==> src/rtl/hier_node_ctrl.sv <==
// -----------------------------------------------------------------------------
// hier_node_ctrl
//
// Hierarchy node controller. It accepts one command from the parent and
// broadcasts the latched payload to a selected subset of children. Each
// selected child gets its own valid/ready handshake. The node then collects
// one completion pulse, with an error flag, from each selected child. A single
// aggregated response goes back upstream. A completion timeout is optional
// (TIMEOUT_CYCLES = 0 disables it).
//
// Ports:
//   clk            single clock, rising edge
//   rst_n          synchronous active-low reset
//   req_valid      parent command valid
//   req_ready      node can accept a command (IDLE only)
//   req_data       command payload
//   req_mask       children selected for this command
//   child_valid    per-child command valid (pending issues while ACTIVE)
//   child_ready    per-child command accept
//   child_data     latched payload, broadcast to all children
//   child_done     per-child one-cycle completion pulse
//   child_err      per-child error flag, sampled only with child_done
//   rsp_valid      aggregated response valid (RESP)
//   rsp_ready      parent accepts response
//   rsp_err_mask   children that reported an error with their done
//   rsp_pend_mask  selected children that never completed (timeout only)
//   rsp_timeout    response was caused by the timeout
// -----------------------------------------------------------------------------
module hier_node_ctrl #(
  parameter int NUM_CHILDREN   = 5,
  parameter int DATA_W         = 8,
  parameter int TIMEOUT_CYCLES = 255,
  parameter int CNT_W          = $clog2(TIMEOUT_CYCLES + 1)
) (
  input  logic                    clk,
  input  logic                    rst_n,
  input  logic                    req_valid,
  output logic                    req_ready,
  input  logic [DATA_W-1:0]       req_data,
  input  logic [NUM_CHILDREN-1:0] req_mask,
  output logic [NUM_CHILDREN-1:0] child_valid,
  input  logic [NUM_CHILDREN-1:0] child_ready,
  output logic [DATA_W-1:0]       child_data,
  input  logic [NUM_CHILDREN-1:0] child_done,
  input  logic [NUM_CHILDREN-1:0] child_err,
  output logic                    rsp_valid,
  input  logic                    rsp_ready,
  output logic [NUM_CHILDREN-1:0] rsp_err_mask,
  output logic [NUM_CHILDREN-1:0] rsp_pend_mask,
  output logic                    rsp_timeout
);

  // The counter needs at least one bit even when the timeout is disabled.
  localparam int CW = (CNT_W < 1) ? 1 : CNT_W;
  localparam bit TO_EN = (TIMEOUT_CYCLES > 0);
  localparam logic [CW-1:0] CNT_LAST = TO_EN ? CW'(TIMEOUT_CYCLES - 1) : '0;

  typedef enum logic [1:0] {
    IDLE   = 2'd0,
    ACTIVE = 2'd1,
    RESP   = 2'd2
  } state_e;

  state_e                  state_q, state_d;
  logic [NUM_CHILDREN-1:0] issue_q, issue_d;   // children not yet handshaken
  logic [NUM_CHILDREN-1:0] done_q, done_d;     // children not yet completed
  logic [NUM_CHILDREN-1:0] err_q, err_d;
  logic [NUM_CHILDREN-1:0] pend_q, pend_d;     // snapshot of done_q on timeout
  logic                    to_q, to_d;
  logic [CW-1:0]           cnt_q, cnt_d;
  logic [DATA_W-1:0]       data_q, data_d;
  // Cleared by reset and set on the first edge out of reset. This keeps
  // req_ready low while reset is held, even though the state is already IDLE.
  logic                    en_q;

  logic [NUM_CHILDREN-1:0] accepted;
  logic [NUM_CHILDREN-1:0] done_hit;

  // A child is eligible to complete once it has handshaken, including in
  // the same cycle as its done pulse.
  assign accepted = ~issue_q | child_ready;
  assign done_hit = child_done & done_q & accepted;

  always_ff @(posedge clk) begin
    if (!rst_n) begin
      state_q <= IDLE;
      issue_q <= '0;
      done_q  <= '0;
      err_q   <= '0;
      pend_q  <= '0;
      to_q    <= 1'b0;
      cnt_q   <= '0;
      data_q  <= '0;
      en_q    <= 1'b0;
    end else begin
      state_q <= state_d;
      issue_q <= issue_d;
      done_q  <= done_d;
      err_q   <= err_d;
      pend_q  <= pend_d;
      to_q    <= to_d;
      cnt_q   <= cnt_d;
      data_q  <= data_d;
      en_q    <= 1'b1;
    end
  end

  always_comb begin
    state_d = state_q;
    issue_d = issue_q;
    done_d  = done_q;
    err_d   = err_q;
    pend_d  = pend_q;
    to_d    = to_q;
    cnt_d   = cnt_q;
    data_d  = data_q;

    unique case (state_q)
      IDLE: begin
        if (req_valid && req_ready) begin
          data_d  = req_data;
          issue_d = req_mask;
          done_d  = req_mask;
          err_d   = '0;
          pend_d  = '0;
          to_d    = 1'b0;
          cnt_d   = '0;
          state_d = (req_mask == '0) ? RESP : ACTIVE;
        end
      end

      ACTIVE: begin
        issue_d = issue_q & ~child_ready;
        done_d  = done_q & ~done_hit;
        err_d   = err_q | (done_hit & child_err);
        if (TO_EN) cnt_d = cnt_q + CW'(1);
        // Completion takes priority over a timeout in the same cycle.
        if (done_d == '0) begin
          state_d = RESP;
        end else if (TO_EN && (cnt_q == CNT_LAST)) begin
          state_d = RESP;
          to_d    = 1'b1;
          pend_d  = done_d;
          issue_d = '0;
        end
      end

      RESP: begin
        if (rsp_ready) state_d = IDLE;
      end

      default: state_d = IDLE;
    endcase
  end

  assign req_ready     = en_q && (state_q == IDLE);
  assign child_valid   = (state_q == ACTIVE) ? issue_q : '0;
  assign child_data    = data_q;
  assign rsp_valid     = (state_q == RESP);
  assign rsp_err_mask  = (state_q == RESP) ? err_q  : '0;
  assign rsp_pend_mask = (state_q == RESP) ? pend_q : '0;
  assign rsp_timeout   = (state_q == RESP) && to_q;

endmodule

==> config.mk <==
export PLATFORM = asap7
export DESIGN_NAME = hier_node_ctrl
export DESIGN_NICKNAME = d
export VERILOG_FILES = /design/src/rtl/hier_node_ctrl.sv
export SDC_FILE = /design/constraint.sdc
export NUM_CORES = 1
export LEC_CHECK = 0
export ABC_AREA = 1
export BUFFER_PORTS_ARGS = -buffer_cell BUFx2_ASAP7_75t_R
export CAP_MARGIN = 20
export CELL_PAD_IN_SITES_DETAIL_PLACEMENT = 0
export CELL_PAD_IN_SITES_GLOBAL_PLACEMENT = 2
export CORE_MARGIN = 2
export CORE_UTILIZATION = 31
export CORNER = WC
export CTS_CLUSTER_SIZE = 10
export DETAILED_ROUTE_END_ITERATION = 10
export GPL_TIMING_DRIVEN = 0
export PLACE_DENSITY_LB_ADDON = 0.12
export SETUP_SLACK_MARGIN = 50.0
export SLEW_MARGIN = 5
export SYNTH_ARGS = -nofsm -noshare
export SYNTH_HDL_FRONTEND = slang
export SYNTH_SLANG_ARGS = --single-unit
export TNS_END_PERCENT = 20
==> constraint.sdc <==
# times in ps, capacitances in fF
create_clock -name clk -period 346 [get_ports clk]
set_input_delay 17.3 -clock clk [delete_from_list [all_inputs] [get_ports clk]]
set_output_delay 17.3 -clock clk [all_outputs]
set_load 2 [all_outputs]
==> reports/qor.yml, run 1 <==
status: "complete, but fails checks"
failed_checks: "setup timing"
io_buffer_count: 57
postSynthAreaPerCell_um2: 0.118
synthesis.instances: 282
start_util_pct: 32.3
synth_cell_area_um2: 33.3
final-instance-count-excl-fill: 483
slew_viol_final: 0
worstPathRequired_ps: 410
synth_comb_area_leader: "compound AO/OA/AOI/OAI gates"
core_region_area_um2: 103
detailedRoute.firstIterationViolations: 39
ys.warnings.count: 1
min_period_over_period_pct: 113
postLayoutSetupSlackWorst_ps: -46.0
pwr-share-clk_pct: 27.4
power.internal_w: 0.000250
min-delay-path-class: "primary input to flop"
finalNetCount: 440
crit_fanout: 5
reg2reg_from: "state_q[0]$_SDFFE_PN0P_"
power.share.switching_pct: 31.1
timing.critical_path.arrival_ps: 456
synthesis_to_layout_area_growth_pct: 41.8
routed_wire_length_per_instance_um: 1.74
hold_depth: 4
worstRegToRegCells: 10
antenna_violating_nets_post_route: 0
critical_path_class: "flop to flop"
drive_gt1_share_pct: 45.7
skew_ps: 9.99
post_drt_via_cell_ratio: 5.74
buf_inv_on_cp: 3
power.combinational.fraction_pct: 35.7
placed_cells: 413
yosys_register_bits: 40
rsz_0062_raised_after_global_routing: "yes"
synth_compound_area_share_pct: 27.4
cts_root_buffer: "BUFx2_ASAP7_75t_R"
drv.max_cap_violation_count: 0
p_seq_share_pct: 36.9
timing.rr.end: "pend_q[2]$_SDFFE_PN0P_"
design.die.area_um2: 206
min_period_ps: 392
first_global_vias: 2689
crit_path_cell_trace: "BUFx6f > AND3x1 > BUFx6f > NAND2x2 > NAND2x2 > NAND2x2 > AOI21x1 > BUFx3 > OAI21x1 > NOR2x2"
fmax_achieved_ghz: 2.55
n_fill_cell: 595
diodes: 0
gpl.final_weighted_congestion: 0.543
timing_hold_violations_final: 0
tritoncts_clock_tree: "done"
leakagePower_nw: 629
crit_path_frequent_cell: "NAND2x2_ASAP7_75t_R"
cts_inserted_buffers: 5
fraction_of_the_mapped_netlist_area_in_simple_logic_gates_pct: 26.6
postSynthNetCount: 314
grt_use_total_pct: 4.98
ioPinCount: 58
reg2reg_slack_ps: -46
tritoncts_num_sinks: 40
setup.worst_path.start_class: "flop"
setup_tns_ps: -1020
drt_first_pass_iters: 3
synth.yosys.seq_area_share_pct: 35.0
total_wirelength_of_the_detailed_routed_design_um: 841
insertion_delay_ps: 84
grt_remaining_overflow: 0
grt_pass1_wl_um: 1360
dp.final_hpwl_um: 647
peakVddDrop_mv: 3.15
synth-xor-area-share_pct: 0
htreeDepth: 2
worst_slew_pin_slew_ps: 94.1
crit_family: "simple AND/OR/NAND/NOR gates"
num_vias: 2771
timing.critical_path.to_type: "flop"
most-common-layout-cells: "BUFx2_ASAP7_75t_R, INVx1_ASAP7_75t_R, DFFHQNx1_ASAP7_75t_R, AND3x1_ASAP7_75t_R"
crit_path_top_delay_cell: "DFFHQNx1_ASAP7_75t_R"
power_switching_w: 0.000113
die_height_um: 14.4
layout_commonest_cell: "BUFx2_ASAP7_75t_R"
holdCritStartpoint: "child_err[4]"
power.density_nw_per_um2: 7680
hold_critical_path_endpoint: "err_q[4]$_SDFFE_PN0P_"
grt_start_max_net_pins: 14
placementRows: 37
synth_fa_ha_area_share_pct: 0
cts.clk_slew.worst_paths_ps: 66
post-route-drc-count: 0
post_synth_num_cell_types: 25
final-setup-viol-count: 50
slowest_delay_ps: 93
max-slew-margin-rel_pct: 70.6
fp.dieW_um: 14.4
cts-root-to-sink-buffers: 2
-- worst min-delay path, delay by kind of cell --
| kind | cells | cell delay (ps) |
|---|---|---|
| AND/OR/NAND/NOR | 2 | 48 |
| buffers and inverters | 1 | 23 |
| AO/OA/AOI/OAI | 1 | 31 |
-- state kept, by name, summed over array words and instances, names as in the netlist --
| name | flops |
|---|---|
| done_q | 5 |
| child_data | 8 |
| to_q | 1 |
| state_q | 2 |
| issue_q | 5 |
| cnt_q | 8 |
| en_q | 1 |
| err_q | 5 |
| pend_q | 5 |
-- kinds of logic after synthesis --
| family | count (synthesis) |
|---|---|
| AO/OA/AOI/OAI | 82 |
| buffers and inverters | 68 |
| flip-flops | 40 |
| AND/OR/NAND/NOR | 92 |
-- layer usage --
| layer | routed length [µm] | vias to the layer above | GRT usage (%) | share of wire, % |
|---|---|---|---|---|
| M1 | - | 1163 | - | - |
| M2 | 361 | 1468 | 11.1 | 43 |
| M3 | 395 | 100 | 9.63 | 47 |
| M4 | 46 | 40 | 1.68 | 5.5 |
| M5 | 38 | 0 | 1.75 | 4.5 |
| M6 | 0 | 0 | 0 | 0 |
| M7 | 0 | - | 0 | 0 |
-- synthesized netlist by cell type (all sizes together) --
library cell	count	share of area, %
INV	54	7.1
DFFHQN	40	35
NOR2	28	8.2
AND3	22	5.8
AOI21	21	7.4
AO21	20	5.3
OA21	20	6.1
NAND2	17	5.0
BUF	14	3.9
OAI21	13	4.6
AND2	10	2.6
OR3	7	1.8
NAND3	4	1.9
AOI221	3	1.8
AND4	2	0.61
AOI211	2	1.1
OR4	2	0.61
AO22	1	0.39
AOI22	1	0.44
OA211	1	0.35
-- through the flow --
stage	setup slack (ps)	cell area [µm²]	util [%]	hold WS (ps)	total power, W
3_5_place_dp	-70.6	39.8	38.6	36.0	0.000243
4_1_cts	-54.9	46.3	44.9	1.16	0.000362
6_report	-46.0	47.2	45.8	3.90	0.000363
5_1_grt	-61.0	47.2	45.8	0.00157	0.000376
2_1_floorplan	-39.5	33.5	-	1.28	0.000222
3_3_place_gp	-71.0	39.8	38.6	35.0	0.000243
-- power groups by stage --
stage                     Clock [W]  Sequential (W)  Combinational, W
final                     0.0000994        0.000134          0.000130
after global routing       0.000104        0.000135          0.000137
after CTS                  0.000101        0.000134          0.000126
after detailed placement          0        0.000139          0.000105
after global placement            0        0.000139          0.000104
after floorplan                   0        0.000138         0.0000848
-- worst max path at each step --
stage                                   to                     from  slack, ps  cells after the start
floorplan           pend_q[0]$_SDFFE_PN0P_  state_q[0]$_SDFFE_PN0P_        -40                      9
global placement    pend_q[3]$_SDFFE_PN0P_  state_q[0]$_SDFFE_PN0P_        -71                      9
detailed placement  pend_q[2]$_SDFFE_PN0P_  state_q[0]$_SDFFE_PN0P_        -71                      9
CTS                 pend_q[4]$_SDFFE_PN0P_  state_q[0]$_SDFFE_PN0P_        -55                     10
global route        pend_q[2]$_SDFFE_PN0P_  state_q[0]$_SDFFE_PN0P_        -61                     10
finish              pend_q[2]$_SDFFE_PN0P_  state_q[0]$_SDFFE_PN0P_        -46                     10
-- area by class of cell --
type                       instances  area [µm²]  area share (%)
multi-input combinational        174        18.2            38.5
sequential                        40        11.7            24.7
timing repair buffer             119        9.37            19.8
inverter                          54        2.49            5.28
tap                               74        2.16            4.57
buffer                            14        1.98            4.20
clock buffer                       8        1.36            2.87
-- what timing repair did --
item / CTS / global route
setup buffers: 14 / 6
gates cloned: 1 / 0
pin swaps: 17 / 13
resized for setup: 48 / 2
setup endpoints to repair: 57 / 57
hold buffers: 37 / 4
endpoints found under the hold margin: 24 / 4
(Power assumes the default switching activity.)
==> run 2, diff against run 1 <==
BUFFER_PORTS_ARGS = unset   (was -buffer_cell BUFx2_ASAP7_75t_R)
CORE_UTILIZATION = 35   (was 31)
DONT_BUFFER_PORTS = 1   (was unset)
==> run 2 against run 1 <==
Compared with the run above:
- the run still ends with setup timing unresolved
- register-to-register slack worse by 4 ps
- fmax is 1.1% lower
- sequential cell count stayed put
- largest power group unchanged
- clock skew is 1.6 ps higher
- largest cell class unchanged
- worst setup slack worse by 4.2 ps
- total power is 8.1% lower
- core utilization is 2.4 points higher
- hold slack better by 0.57 ps
- count of clock-buffer cells in the layout stayed put
==> reports/qor.yml, run 2 (synthesis results as in run 1) <==
status: "complete, but fails checks"  # unchanged
failed_checks: "setup timing"  # unchanged
min-delay-path-class: "primary input to flop"  # unchanged
reg2reg_slack_ps: -50  # was -46 ps
num_vias: 2595  # was 2771
die_height_um: 13.8  # was 14.4 µm
cts.clk_slew.worst_paths_ps: 66  # about the same
grt_use_total_pct: 5.36  # was 4.98%
placed_cells: 352  # was 413
finalInstanceArea_um2: 44.0  # was 47.2 µm²
reg2reg_from: "state_q[0]$_SDFFE_PN0P_"  # unchanged
drive_gt1_share_pct: 43.9  # was 45.7%
synthesis_to_layout_area_growth_pct: 32.2  # was 41.8%
critical_path_class: "flop to flop"  # unchanged
final-instance-count-excl-fill: 446  # was 483
most-common-layout-cells: "BUFx2_ASAP7_75t_R, INVx1_ASAP7_75t_R, DFFHQNx1_ASAP7_75t_R, AOI21x1_ASAP7_75t_R"  # was BUFx2_ASAP7_75t_R, INVx1_ASAP7_75t_R, DFFHQNx1_ASAP7_75t_R, AND3x1_ASAP7_75t_R
power.internal_w: 0.000221  # was 0.000250 W
placedInstanceArea_um2: 35.5  # was 39.8 µm²
skew_ps: 11.6  # was 9.99 ps
tritoncts_clock_tree: "done"  # unchanged
min_period_over_period_pct: 114  # was 113%
worstPathRequired_ps: 404  # was 410 ps
power.density_nw_per_um2: 7580  # was 7680 nW/µm²
min_period_ps: 396  # was 392 ps
power.combinational.fraction_pct: 38.0  # was 35.7%
diodes: 0  # unchanged
start_util_pct: 36.5  # was 32.3%
dr_wl_m3_um: 371  # was 395 µm
peakVddDrop_mv: 1.98  # was 3.15 mV
timing_hold_violations_final: 0  # unchanged
fmax_achieved_ghz: 2.52  # was 2.55 GHz
post_drt_via_cell_ratio: 5.82  # was 5.74
cts-root-to-sink-buffers: 2  # unchanged
timing.critical_path.to_type: "flop"  # unchanged
timing.critical_path.arrival_ps: 454  # was 456 ps
core_region_area_um2: 91.3  # was 103 µm²
ioPinCount: 58  # unchanged
tritoncts_num_sinks: 40  # unchanged
power_switching_w: 0.000112  # was 0.000113 W
grt_pass1_wl_um: 1310  # was 1360 µm
leakagePower_nw: 544  # was 629 nW
cts_root_buffer: "BUFx2_ASAP7_75t_R"  # unchanged
grt_remaining_overflow: 0  # unchanged
slew_viol_final: 0  # unchanged
drt_first_pass_iters: 4  # was 3
htreeDepth: 2  # unchanged
rsz_0062_raised_after_global_routing: "yes"  # unchanged
max-slew-margin-rel_pct: 68.7  # was 70.6%
fp.dieW_um: 13.8  # was 14.4 µm
total_power_w: 0.000334  # was 0.000363 W
postLayoutSetupSlackWorst_ps: -50.2  # was -46.0 ps
routed_wire_length_per_instance_um: 1.88  # was 1.74 µm
dp.final_hpwl_um: 617  # was 647 µm
crit_fanout: 10  # was 5
p_seq_share_pct: 40.2  # was 36.9%
cts_inserted_buffers: 5  # unchanged
total_wirelength_of_the_detailed_routed_design_um: 838  # was 841 µm
detailedRoute.firstIterationViolations: 31  # was 39
holdCritStartpoint: "child_ready[2]"  # was child_err[4]
gpl.final_weighted_congestion: 0.541  # was 0.543
grt_start_max_net_pins: 13  # was 14
io_buffer_count: 0  # was 57
total_routed_wire_length_on_the_m2_layer_um: 361  # unchanged
pwr-share-clk_pct: 21.8  # was 27.4%
design.die.area_um2: 189  # was 206 µm²
critPathLaunch: "state_q[0]$_SDFFE_PN0P_"  # unchanged
final-setup-viol-count: 49  # was 50
antenna_violating_nets_post_route: 0  # unchanged
layout_commonest_cell: "BUFx2_ASAP7_75t_R"  # unchanged
setup.worst_path.start_class: "flop"  # unchanged
post-route-drc-count: 0  # unchanged
wl_m4_um: 63  # was 46 µm
placementRows: 35  # was 37
worst_slew_pin_slew_ps: 100  # was 94.1 ps
insertion_delay_ps: 84  # about the same
finalNetCount: 407  # was 440
final_util_pct: 48.2  # was 45.8%
power.share.switching_pct: 33.5  # was 31.1%
first_global_vias: 2491  # was 2689
drv.max_cap_violation_count: 0  # unchanged
## run 2: layer usage
| layer | share of wire (%) | track usage (%) |
|---|---|---|
| M6 | 0 | 0 |
| M3 | 44 | 9.38 |
| M7 | 0 | 0 |
| M2 | 43 | 12.6 |
| M4 | 7.5 | 2.32 |
| M5 | 5.0 | 2.10 |
## run 2: per-stage QoR
stage	setup WS [ps]	hold slack (ps)	TNS, ps
after floorplan	-39.5	1.28	-546
after global placement	-74.8	1.57	-1451
after detailed placement	-76.1	1.58	-1440
after CTS	-51.5	0.309	-1409
after global routing	-64.4	1.22	-2052
final	-50.2	4.47	-1340
## run 2: area by class of cell
class | count | area [µm²]
fill | 502 | 47.3
inverter | 54 | 2.45
timing repair buffer | 86 | 6.69
clock buffer | 8 | 0.889
sequential | 40 | 11.7
multi-input combinational | 174 | 18.3
tap | 70 | 2.04
buffer | 14 | 1.98
## run 2: critical path, cell delays in order, from the launching register on
cell and delay [ps]:
DFFHQNx1_ASAP7_75t_R 92, BUFx6f_ASAP7_75t_R 33, AND3x1_ASAP7_75t_R 27, BUFx6f_ASAP7_75t_R 30, NAND2x2_ASAP7_75t_R 20, NAND2x2_ASAP7_75t_R 19, NAND2x2_ASAP7_75t_R 33, AOI21x1_ASAP7_75t_R 25
BUFx6f_ASAP7_75t_R 37, AND2x2_ASAP7_75t_R 37, NOR2x2_ASAP7_75t_R 15
## run 2: path summary, 6_finish.rpt
path | to | cells after the start
worst min register to register | to_q$_SDFFE_PN0P_ | 3
worst max-delay path | pend_q[1]$_SDFFE_PN0P_ | 10
worst min-delay path | issue_q[2]$_SDFFE_PN0P_ | 5
worst max register to register | pend_q[1]$_SDFFE_PN0P_ | 10
## run 2: power groups by stage
stage	logic [W]	clock network [W]	registers (W)
floorplan	0.0000848	0	0.000138
global placement	0.0000951	0	0.000138
detailed placement	0.0000951	0	0.000138
CTS	0.000119	0.0000732	0.000134
global route	0.000134	0.0000772	0.000135
finish	0.000127	0.0000726	0.000134
## run 2: what timing repair did
action                                 CTS  global route
resized for setup                       30            10
setup endpoints to repair               57            57
hold buffers                            61             3
endpoints found under the hold margin   33             3
pin swaps                                5             1
setup buffers                           14             6
cloned                                   1             1
